**src/rtl/multicycle_ctrl.sv**
```systemverilog
// Multi-cycle RV32I-subset control FSM: FETCH -> DECODE -> EXECUTE -> MEM -> WB.
// Optional retired-instruction counter on instret when RETIRE_CNT_EN is defined.
module multicycle_ctrl #(
  parameter int unsigned XLEN = 32
) (
  input  logic            clk,
  input  logic            rst,
  input  logic [XLEN-1:0] instr,
  input  logic            instr_valid,
  input  logic            EQ,
  output logic            instr_req,
  output logic [2:0]      ALUctrl,
  output logic            ALUsrc,
  output logic [1:0]      ImmSrc,
  output logic            RegWrite,
  output logic            MemWrite,
  output logic            ResultSrc,
  output logic            PCsrc,
  output logic            PC_en,
  output logic            illegal,
  output logic [31:0]     instret
);

  typedef enum logic [2:0] {
    S_FETCH,
    S_DECODE,
    S_EXECUTE,
    S_MEM,
    S_WB
  } state_t;

  state_t     state_q;
  logic [2:0] alu_ctrl_q, alu_ctrl_d;
  logic       alu_src_q, alu_src_d;
  logic [1:0] imm_src_q, imm_src_d;
  logic       beq_q, beq_d, bne_q, bne_d;
  logic       lw_q, lw_d, sw_q, sw_d;
  logic       illegal_q, illegal_d;

  logic [6:0] opcode;
  logic [2:0] funct3;
  logic       f7b5;
  logic       unused_instr_bits;

  assign opcode            = instr[6:0];
  assign funct3            = instr[14:12];
  assign f7b5              = instr[30];
  assign unused_instr_bits = ^{instr[XLEN-1:31], instr[29:15], instr[11:7]};

  always_comb begin
    alu_ctrl_d = '0;
    alu_src_d  = 1'b0;
    imm_src_d  = '0;
    beq_d      = 1'b0;
    bne_d      = 1'b0;
    lw_d       = 1'b0;
    sw_d       = 1'b0;
    illegal_d  = 1'b1;
    case (opcode)
      7'b0110011: begin
        case (funct3)
          3'b000: begin illegal_d = 1'b0; alu_ctrl_d = f7b5 ? 3'b001 : 3'b000; end
          3'b111: begin illegal_d = 1'b0; alu_ctrl_d = 3'b010; end
          3'b110: begin illegal_d = 1'b0; alu_ctrl_d = 3'b011; end
          3'b010: begin illegal_d = 1'b0; alu_ctrl_d = 3'b101; end
          default: ;
        endcase
      end
      7'b0010011: begin
        alu_src_d = 1'b1;
        case (funct3)
          3'b000: begin illegal_d = 1'b0; alu_ctrl_d = 3'b000; end
          3'b111: begin illegal_d = 1'b0; alu_ctrl_d = 3'b010; end
          3'b110: begin illegal_d = 1'b0; alu_ctrl_d = 3'b011; end
          3'b010: begin illegal_d = 1'b0; alu_ctrl_d = 3'b101; end
          default: alu_src_d = 1'b0;
        endcase
      end
      7'b0000011: if (funct3 == 3'b010) begin
        illegal_d = 1'b0; lw_d = 1'b1; alu_src_d = 1'b1;
      end
      7'b0100011: if (funct3 == 3'b010) begin
        illegal_d = 1'b0; sw_d = 1'b1; alu_src_d = 1'b1; imm_src_d = 2'b01;
      end
      7'b1100011: if (funct3 == 3'b000 || funct3 == 3'b001) begin
        illegal_d  = 1'b0;
        beq_d      = (funct3 == 3'b000);
        bne_d      = (funct3 == 3'b001);
        alu_ctrl_d = 3'b001;
        imm_src_d  = 2'b10;
      end
      default: ;
    endcase
  end

  // Decode is captured on the accepting FETCH edge, so DECODE-cycle outputs come straight from flops.
  always_ff @(posedge clk) begin
    if (rst) begin
      state_q    <= S_FETCH;
      alu_ctrl_q <= '0;
      alu_src_q  <= 1'b0;
      imm_src_q  <= '0;
      beq_q      <= 1'b0;
      bne_q      <= 1'b0;
      lw_q       <= 1'b0;
      sw_q       <= 1'b0;
      illegal_q  <= 1'b0;
    end else begin
      case (state_q)
        S_FETCH: if (instr_valid) begin
          alu_ctrl_q <= alu_ctrl_d;
          alu_src_q  <= alu_src_d;
          imm_src_q  <= imm_src_d;
          beq_q      <= beq_d;
          bne_q      <= bne_d;
          lw_q       <= lw_d;
          sw_q       <= sw_d;
          illegal_q  <= illegal_d;
          state_q    <= S_DECODE;
        end
        S_DECODE:  state_q <= illegal_q ? S_FETCH : S_EXECUTE;
        S_EXECUTE: begin
          if (beq_q || bne_q)    state_q <= S_FETCH;
          else if (lw_q || sw_q) state_q <= S_MEM;
          else                   state_q <= S_WB;
        end
        S_MEM:   state_q <= sw_q ? S_FETCH : S_WB;
        S_WB:    state_q <= S_FETCH;
        default: state_q <= S_FETCH;
      endcase
    end
  end

  always_comb begin
    instr_req = 1'b0;
    ALUctrl   = '0;
    ALUsrc    = 1'b0;
    ImmSrc    = '0;
    RegWrite  = 1'b0;
    MemWrite  = 1'b0;
    ResultSrc = 1'b0;
    PCsrc     = 1'b0;
    PC_en     = 1'b0;
    illegal   = 1'b0;
    if (!rst) begin
      if (state_q != S_FETCH) begin
        ALUctrl = alu_ctrl_q;
        ALUsrc  = alu_src_q;
        ImmSrc  = imm_src_q;
      end
      case (state_q)
        S_FETCH:  instr_req = 1'b1;
        S_DECODE: begin
          illegal = illegal_q;
          PC_en   = illegal_q;
        end
        S_EXECUTE: if (beq_q || bne_q) begin
          PC_en = 1'b1;
          PCsrc = (beq_q & EQ) | (bne_q & ~EQ);
        end
        S_MEM: if (sw_q) begin
          MemWrite = 1'b1;
          PC_en    = 1'b1;
        end
        S_WB: begin
          RegWrite  = 1'b1;
          PC_en     = 1'b1;
          ResultSrc = lw_q;
        end
        default: ;
      endcase
    end
  end

`ifdef RETIRE_CNT_EN
  logic [31:0] instret_q;

  always_ff @(posedge clk) begin
    if (rst)                   instret_q <= '0;
    else if (PC_en && !illegal) instret_q <= instret_q + 32'd1;
  end

  assign instret = instret_q;
`else
  assign instret = '0;
`endif

endmodule

```
**config.mk**
```make
export PLATFORM = ihp-sg13g2
export DESIGN_NAME = multicycle_ctrl
export DESIGN_NICKNAME = d
export VERILOG_FILES = /design/src/rtl/multicycle_ctrl.sv
export SDC_FILE = /design/constraint.sdc
export NUM_CORES = 1
export LEC_CHECK = 0
export ABC_AREA = 1
export BUFFER_PORTS_ARGS = -buffer_cell sg13g2_buf_2
export CORE_MARGIN = 35
export CORE_UTILIZATION = 44
export CTS_BUF_LIST = sg13g2_buf_8
export DETAILED_ROUTE_END_ITERATION = 8
export MAX_ROUTING_LAYER = Metal4
export PLACE_DENSITY = 0.81
export SKIP_CTS_REPAIR_TIMING = 1
export SLEW_MARGIN = 30
export SYNTH_ARGS = -nofsm -noshare
export SYNTH_HDL_FRONTEND = slang
export SYNTH_SLANG_ARGS = --single-unit
```
**constraint.sdc**
```tcl
create_clock -name clk -period 1 [get_ports clk]
set_input_delay 0.2 -clock clk [delete_from_list [all_inputs] [get_ports clk]]
set_output_delay 0.2 -clock clk [all_outputs]
set_load 0.01 [all_outputs]
```
==> summary.md, run 1 <==
| Metric | Value |
|---|---|
| Die width | roughly 130 um |
| CP max stage cell | dfrbpq_2 |
| I/O Pins | between 80 and 90 |
| Core region area | slightly below 0.004 mm2 |
| Final hold vios | 0 |
| Sw frac | 0.214 |
| Fin Clk Skew | approximately 0.00067 ns |
| Clock power share | 0.256 |
| CTS tree | done |
| Post-synthesis register bit count | 13 |
| DR WL Metal3 | 2.09 mm |
| P_sw | between 200 and 300 uW |
| Detail Route Antenna Nets | 0 |
| Row count | 16 |
| PortBufs | 27 |
| Dpl hpwl | 4.24 mm |
| Initial antenna violation count | 0 |
| CP bufs+invs | 2 |
| Most frequent cells in the layout | tielo, buf_2, nand2_1 |
| Hold WS | roughly 0.27 ns |
| CP endpoint kind | output pin |
| Max-fanout violation count | 0 |
| Antenna diode count | 0 |
| Crit. path cell count | 4 |
| Sequential-to-total area share from yosys stat | 0.351 |
| Hold Crit Start | instr[12] |
| DRT iter0 DRCs | 31 |
| First-pass GRT wire length | 6.84 mm |
| Largest net degree at the start of global routing | 9 |
| Pre-antenna DRT Iters | 4 |
| # nets final | approximately 260 |
| CP peak stage delay | ~0.21 ns |
| Arrival time at the worst endpoint | between 0.8 and 0.9 ns |
| Root Driver | buf_8 |
| Mapped Area | about 0.0018 mm2 |
| Sequential Power Share | 0.565 |
| RR Startpoint | state_q[2]$_SDFFE_PP0P_ |
| Critical path required time | ~0.80 ns |
| Critical Path End | ALUsrc |
| Final min period | approximately 1.0 ns |
| Drt drc | 0 |
| Hold WC Path Type | primary input to flip-flop |
| Period utilisation layout | 1.02 |
| Clock Tree Buf Depth | 2 |
| Int Pwr | around 1000 uW |
| Crit Path Category | flip-flop to output pin |
| Placer Congestion | 0.664 |
| Worst Setup SP | state_q[2]$_SDFFE_PP0P_ |
| Final Setup Violations | 12 |
| Share of cells above drive strength 1 | 0.255 |
| Hold depth | 3 |
| Worst vdd ir | 3.41 mV |
| Top delay family on crit path | simple AND/OR/NAND/NOR gates |
| Total power | about 1300 uW |
| Status | finished with violations |
| Die Y | 134 um |
| Area growth syn-to-layout | 33.7% |
| Synth warnings | 1 |
| P_leak | between 0.09 and 0.1 uW |
| Crit path max fanout | 7 |
| Clk sink count | 13 |
| Synth Area per Inst | roughly 11 um2 |
| Worst R2R End | beq_q$_SDFFE_PP0P_ |
| RSZ-0062 raised after global routing | true |
| Reg2reg path depth | 6 |
| Drt total wl | ~5 mm |
| Pwr per Cell Area | approximately 550 mW/mm2 |
| Critical-path cell list | nor3_2, inv_2, and3_1, buf_2 |
| Detail-routed via count per cell | roughly 4.5 |
| Slew HR | 0.926 |
| Cts bufs inserted | 3 |
| Die area | around 0.018 mm2 |
| Worst skew pair latency | between 0.1 and 0.15 ns |
| CTS clk-pin slew, worst paths | ~0.03 ns |
| Tapcells | 0 |
| Vias in the first global route | ~970 |
| H-tree depth | 1 |
| Commonest non-fill, non-tap cell in the layout | tielo |
| Worst slew pin tran | 0.184 ns |
| Final global-route overflow total | 0 |
| Comb power frac | 0.178 |
| Total Routing Usage GR | 0.0491 |
| Worst R2R Setup Slack | -0.01 ns |
| Violated checks | setup timing |
| PnR worst setup slack | -0.0168 ns |
| Synth cell types | 20 |
| Type of origin of the critical path | flip-flop |
| Wire per inst | approximately 23 um |
| Cell count after synthesis | between 150 and 200 |
| Routed vias | about 1,000 |
| Metal4 wire length | roughly 130 um |
| Max cap viols | 0 |
| FMAX | roughly 0.98 GHz |
| Max Slew Vio Count | 0 |
| Metal2 WL | just under 3 mm |
| Setup TNS | -0.115 ns |
| Starting Density | 0.469 |
==> worst reg2reg max path, stage by stage (launching register included) <==
cell and delay (ns):
dfrbpq_2 0.21, nor3_2 0.18, nand2_2 0.15, buf_1 0.10
nor2_2 0.12, nand2_2 0.07, a21oi_1 0.07
==> power by group through the flow <==
stage	Combinational (uW)	Clock (uW)	Sequential [uW]
2_1_floorplan	145	0	752
3_3_place_gp	182	0	754
3_5_place_dp	184	0	755
4_1_cts	186	354	748
5_1_grt	268	368	753
6_report	237	341	752
==> final cells by class <==
cell class              count  area, um2
multi-input cells          92        869
tie cells                  45        327
inverters                  21        131
clock inverters             1       5.44
flip-flops and latches     13        642
clock buffers               3       70.8
fillers                   238       1440
repair buffers             45        379
==> per-layer routing <==
metal | track usage | share of wire
Metal5 | - | 0
Metal4 | 0 | 0.025
Metal3 | 0.0535 | 0.41
Metal2 | 0.0925 | 0.57
==> cells in the mapped netlist <==
master | instances | area share
dfrbpq_1 | 13 | 0.35
inv_4 | 1 | 0.0060
a22oi_1 | 1 | 0.0060
inv_1 | 20 | 0.060
nor2_1 | 16 | 0.064
tielo | 1 | 0.0040
nand2_1 | 23 | 0.092
and2_1 | 1 | 0.0050
buf_1 | 34 | 0.14
nor3_1 | 9 | 0.045
a21oi_1 | 13 | 0.065
nor4_1 | 1 | 0.0060
and3_1 | 4 | 0.028
tiehi | 1 | 0.0040
nand3_1 | 10 | 0.050
o21ai_1 | 6 | 0.030
nor3_2 | 1 | 0.0090
nor2_2 | 2 | 0.012
nand2_2 | 1 | 0.0060
nor2b_1 | 4 | 0.020
==> worst min-delay path by stage <==
stage | slack [ns] | to
4_1_cts | 0.27 | alu_ctrl_q[1]$_SDFFE_PP0P_
6_report | 0.27 | bne_q$_SDFFE_PP0P_
2_1_floorplan | 0.26 | state_q[2]$_SDFFE_PP0P_
3_5_place_dp | 0.30 | state_q[2]$_SDFFE_PP0P_
5_1_grt | 0.27 | bne_q$_SDFFE_PP0P_
3_3_place_gp | 0.28 | state_q[2]$_SDFFE_PP0P_
==> through the flow <==
step	utilization	cells	area, um2	setup slack (ns)
after global routing	0.628	220	2420	-0.0898
after floorplan	-	205	2120	0.147
after global placement	0.563	205	2170	0.0291
final	0.628	220	2420	-0.0168
after detailed placement	0.563	205	2170	0.0174
after CTS	0.583	209	2250	-0.123
==> kinds of logic (layout without fill, tap and decap cells) <==
kind of cell           after synthesis  count (layout)  synth area share
other                                2              45           0.00801
AOI/OAI and AO/OA                   20              20             0.101
buffers and inverters               55              70             0.202
and+or+nand+nor                     72              72             0.337
DFF                                 13              13             0.351
==> registers in the layout (all words and copies together) (netlist names) <==
name,cells
illegal_q,1
lw_q,1
imm_src_q,1
state_q,3
alu_src_q,1
bne_q,1
beq_q,1
alu_ctrl_q,3
sw_q,1
Note: power is estimated with default switching activity, not from simulation.
==> inputs of run 2 (changes only) <==
--- a/config.mk
+++ b/config.mk
@@ -14,5 +14,4 @@
 export MAX_ROUTING_LAYER = Metal4
 export PLACE_DENSITY = 0.81
-export SKIP_CTS_REPAIR_TIMING = 1
 export SLEW_MARGIN = 30
 export SYNTH_ARGS = -nofsm -noshare
==> constraint.sdc (replaced) <==
create_clock -name clk -period 1 [get_ports clk]
set_input_delay 0.2 -clock clk [delete_from_list [all_inputs] [get_ports clk]]
set_output_delay 0.2 -clock clk [all_outputs]
set_load 0.005 [all_outputs]
==> run 2 against run 1 <==
The run still ends with setup timing unresolved. Setup slack lost 0.0041 ns. Utilization shrank 2.7 points. Maximum frequency shrank 0.40%. Combinational power down 15%. Critical path depth increased by 1. Worst hold slack gained 0.0073 ns. Non-clock buffer count is 6 lower. Die area stayed put. Sequential share of layout area grew 1.2 points. First-iteration DRC count is 45% higher.
==> summary.md, run 2 (same netlist as run 1, synthesis figures left out) <==
| Metric | Value |
|---|---|
| Max-fanout violation count | 0 |
| Int Pwr | 1040 uW |
| Drt total wl | 4.85 mm |
| Share of cells above drive strength 1 | 0.206 |
| Cts hold-fix bufs | 0 |
| Core region area | about 0.0039 mm2 |
| Period utilisation layout | 1.02 |
| CP endpoint kind | output pin |
| Critical path required time | approximately 0.8 ns |
| RSZ-0062 raised after global routing | true |
| Critical-path cell list | buf_1, nor3_2, inv_2, and3_1, buf_2 |
| Final hold vios | 0 |
| CP max stage cell | dfrbpq_2 |
| # nets final | about 250 |
| Fin Clk Skew | 0.000567 ns |
| Pre-CTS WS | 0.0177 ns |
| Worst vdd ir | 4.27 mV |
| PortBufs | 27 |
| Largest net degree at the start of global routing | 9 |
| H-tree depth | 1 |
| Clock Tree Buf Depth | 2 |
| Status | finished with violations |
| Crit path max fanout | 7 |
| Vias in the first global route | 985 |
| Drt drc | 0 |
| Final min period | just over 1 ns |
| CTS tree | done |
| P_leak | 0.103 uW |
| First-pass GRT wire length | slightly below 7 mm |
| Starting Density | 0.469 |
| Crit Path Category | flip-flop to output pin |
| Violated checks | setup timing |
| Largest regs | alu_ctrl_q x3, state_q x3 |
| Clock power share | 0.267 |
| Slew HR | 0.934 |
| PnR worst setup slack | -0.0209 ns |
| Clk sink count | 13 |
| Final global-route overflow total | 0 |
| Initial antenna violation count | 0 |
| DRT iter0 DRCs | 45 |
| CTS clk-pin slew, worst paths | about 0.030 ns |
| Arrival time at the worst endpoint | around 0.8 ns |
| Detail Route Antenna Nets | 0 |
| Hold WC Path Type | primary input to flip-flop |
| Total Routing Usage GR | 0.0497 |
| Worst slew pin tran | between 0.15 and 0.2 ns |
| Detail-routed via count per cell | approximately 4.4 |
| Sequential Power Share | 0.578 |
| Sw frac | 0.204 |
| Die Y | roughly 130 um |
| Dpl hpwl | about 4.3 mm |
| Worst skew pair latency | around 0.13 ns |
| Max cap viols | 0 |
| Row count | 16 |
| Final instance area | between 0.002 and 0.0025 mm2 |
| Max Slew Vio Count | 0 |
| Antenna diode count | 0 |
| FMAX | 0.980 GHz |
| Area after DPL | roughly 0.0022 mm2 |
| Wire per inst | roughly 23 um |
| Most frequent cells in the layout | tielo, buf_2, nand2_1 |
| Comb power frac | 0.155 |
| Placer Congestion | ~0.66 |
| Root Driver | buf_8 |
| Tapcells | 0 |
| Pwr per Cell Area | ~560 mW/mm2 |
| Pre-antenna DRT Iters | 4 |
| CP peak stage delay | roughly 0.21 ns |
| I/O Pins | between 80 and 90 |
| Commonest non-fill, non-tap cell in the layout | tielo |
| Type of origin of the critical path | flip-flop |
| Die area | approximately 0.018 mm2 |
| Area growth syn-to-layout | 28.0% |
| Routed vias | approximately 940 |
| Cts bufs inserted | 3 |
| Final Setup Violations | 5 |
| P_sw | 265 uW |
| Die width | roughly 130 um |
run 2: changes by cell type in the layout (fill, tap and decap cells not counted), sizes merged:
cell	before	now
buf	48	42
run 2: what timing repair did:
item	4_1_cts	5_1_grt
setup endpoints to repair	8	14
setup buffers	2	4
pin swaps	2	3
resized for setup	7	2
run 2: path summary, 6_finish.rpt:
check                          startpoint  cells after the start                      end  slack [ns]
hold / removal                  instr[12]                      3       bne_q$_SDFFE_PP0P_        0.28
setup reg to reg  state_q[0]$_SDFFE_PP0P_                      7       beq_q$_SDFFE_PP0P_        0.06
hold reg to reg         sw_q$_SDFFE_PP0P_                      1  state_q[2]$_SDFFE_PP0P_        0.29
setup / recovery  state_q[0]$_SDFFE_PP0P_                      5               ALUctrl[1]       -0.02
run 2: final cells by class:
cell class / instances / area [um2]
sequential: 13 / 642
clock inverter: 1 / 5.44
inverter: 21 / 129
multi-input combinational: 92 / 806
tie: 45 / 327
timing repair buffer: 39 / 341
clock buffer: 3 / 70.8
fill: 231 / 1540
run 2: power groups by stage:
stage / clock network [uW] / logic [uW] / registers, uW
finish: 348 / 202 / 753
global route: 369 / 234 / 755
CTS: 353 / 178 / 752
detailed placement: 0 / 169 / 755
global placement: 0 / 167 / 754
floorplan: 0 / 130 / 752
run 2: worst max-delay path: cells and delay by family (launching register included):
family	cells	cell delay [ns]
DFF	1	0.21
and+or+nand+nor	2	0.23
buffers and inverters	3	0.27
run 2: layer usage:
layer | share of wire | vias to the layer above | routed length [um] | GRT usage
Metal5 | 0 | - | 0 | -
Metal4 | 0.0095 | 0 | 46 | 0
Metal3 | 0.42 | 10 | 2030 | 0.0555
Metal2 | 0.57 | 378 | 2780 | 0.0920
Metal1 | - | 551 | - | -
run 2: metrics by stage:
stage,total power [uW],hold slack (ns),cells,setup TNS [ns],utilization
final,1300,0.275,214,-0.0812,0.601
after global routing,1360,0.280,214,-0.589,0.601
after CTS,1280,0.276,210,0,0.590
after detailed placement,924,0.278,204,0,0.561
after global placement,921,0.279,204,0,0.561
after floorplan,882,0.264,205,0,-
==> inputs of run 3 (changes only) <==
SETUP_SLACK_MARGIN = 0.02   (was unset)
==> run 3 against run 2 <==
Utilization grew 1.8 points. Highest routed layer unchanged. The run still ends with setup timing unresolved. Combinational power grew 6%. Critical endpoint unchanged. Sequential power is essentially flat. Sequential share of layout area shrank 0.80 points. Cell count grew 1.4%. Critical path type unchanged. Largest cell class unchanged.
==> summary.md, run 3 (same netlist as run 1, synthesis figures left out) <==
| Metric | Value |
|---|---|
| Status | finished with violations |
| Violated checks | setup timing |
| Worst vdd ir | roughly 4.2 mV |
| Final min period | approximately 1.0 ns |
| Setup TNS | -0.0600 ns |
| Arrival time at the worst endpoint | around 0.8 ns |
| Die area | approximately 0.018 mm2 |
| Pwr per Cell Area | around 550 mW/mm2 |
| Hold WS | 0.268 ns |
| Placer Congestion | 0.663 |
| Commonest non-fill, non-tap cell in the layout | tielo |
| P_leak | 0.102 uW |
| Clk sink count | 13 |
| Most frequent cells in the layout | tielo, buf_2, nand2_1 |
| I/O Pins | around 80 |
| Drt drc | 0 |
| Detail Route Antenna Nets | 0 |
| Antenna diode count | 0 |
| Row count | 16 |
| Hold Crit Start | instr[12] |
| Max-fanout violation count | 0 |
| Worst slew pin tran | ~0.17 ns |
| Slew HR | 0.934 |
| Clock Tree Buf Depth | 2 |
| Final Setup Violations | 4 |
| Worst Setup SP | state_q[0]$_SDFFE_PP0P_ |
| CTS tree | done |
| Total Routing Usage GR | 0.0497 |
| Fin Clk Skew | 0.000317 ns |
| Starting Density | 0.469 |
| Hold depth | 3 |
| Final hold vios | 0 |
| Total power | between 1000 and 1500 uW |
| Crit Path Category | flip-flop to output pin |
| Metal2 WL | between 2 and 3 mm |
| CP endpoint kind | output pin |
| Largest net degree at the start of global routing | 9 |
| Max cap viols | 0 |
| Max Slew Vio Count | 0 |
| Pre-antenna DRT Iters | 4 |
| CTS clk-pin slew, worst paths | around 0.030 ns |
| PnR worst setup slack | -0.0166 ns |
| Detail-routed via count per cell | 4.41 |
| RSZ-0062 raised after global routing | true |
| First-pass GRT wire length | approximately 6.9 mm |
| Cts bufs inserted | 3 |
| # nets final | about 250 |
| PortBufs | 27 |
| Root Driver | buf_8 |
| Reg2reg path depth | 7 |
| Core region area | 0.00386 mm2 |
| Largest regs | alu_ctrl_q x3, state_q x3 |
| Critical path required time | approximately 0.8 ns |
| Area growth syn-to-layout | 31.8% |
| Hold WC Path Type | primary input to flip-flop |
| Drt total wl | 4.89 mm |
| Metal4 wire length | 62 um |
| Dpl hpwl | 4.27 mm |
| Tapcells | 0 |
| Die Y | roughly 130 um |
| Routed vias | between 900 and 1,000 |
| DR WL Metal3 | between 2 and 2.5 mm |
| FMAX | approximately 0.98 GHz |
| H-tree depth | 1 |
| Period utilisation layout | 1.02 |
| Initial antenna violation count | 0 |
| Crit path max fanout | 7 |
| Type of origin of the critical path | flip-flop |
| DRT iter0 DRCs | 50 |
| Die width | 134 um |
| Vias in the first global route | around 1,000 |
| Wire per inst | between 20 and 25 um |
| Worst skew pair latency | 0.13 ns |
| RR Startpoint | state_q[0]$_SDFFE_PP0P_ |
| Share of cells above drive strength 1 | 0.235 |
| Final global-route overflow total | 0 |
==> run 3: changes by cell type in the layout (fill, tap and decap cells not counted), sizes merged <==
cell  previous run  this run
buf             42        45
==> run 3: power by group <==
part	switching [uW]	internal (uW)	total (uW)
Combinational	133	81.3	214
Clock	123	224	347
Sequential	14.3	739	754
Total	270	1050	1310
==> run 3: layout make-up <==
class | instances | area (um2)
fill | 215 | 1470
multi-input combinational | 92 | 840
sequential | 13 | 642
timing repair buffer | 42 | 372
tie | 45 | 327
inverter | 21 | 132
clock buffer | 3 | 70.8
clock inverter | 1 | 5.44
==> run 3: worst max-delay path, stage by stage, from the launching register on <==
cell,delay (ns)
dfrbpq_2,0.21
buf_1,0.08
nor3_2,0.12
inv_2,0.11
and3_1,0.10
buf_2,0.08
==> run 3: repair_timing <==
action | CTS | global route
gates cloned | 0 | 0
setup buffers | 2 | 7
hold buffers | 0 | 0
endpoints found under the setup margin | 9 | 21
pin swaps | 2 | 6
gates resized for setup | 7 | 11
==> run 3: metrics by stage <==
step | instance area [um2] | util | cells | setup slack (ns)
after floorplan | 2120 | - | 205 | 0.147
after global placement | 2170 | 0.561 | 204 | 0.0303
after detailed placement | 2170 | 0.561 | 204 | 0.0177
after CTS | 2280 | 0.590 | 210 | 0.0203
after global routing | 2390 | 0.619 | 217 | -0.0721
final | 2390 | 0.619 | 217 | -0.0166
==> run 3: final timing paths <==
check,slack [ns],to
max,-0.02,ALUctrl[1]
min,0.27,bne_q$_SDFFE_PP0P_
max reg2reg,0.05,beq_q$_SDFFE_PP0P_
min reg2reg,0.29,state_q[2]$_SDFFE_PP0P_
==> run 3: layer usage <==
layer | global-route usage | part of all wire
Metal2 | 0.0920 | 0.56
Metal3 | 0.0555 | 0.42
Metal4 | 0 | 0.013
Metal5 | - | 0
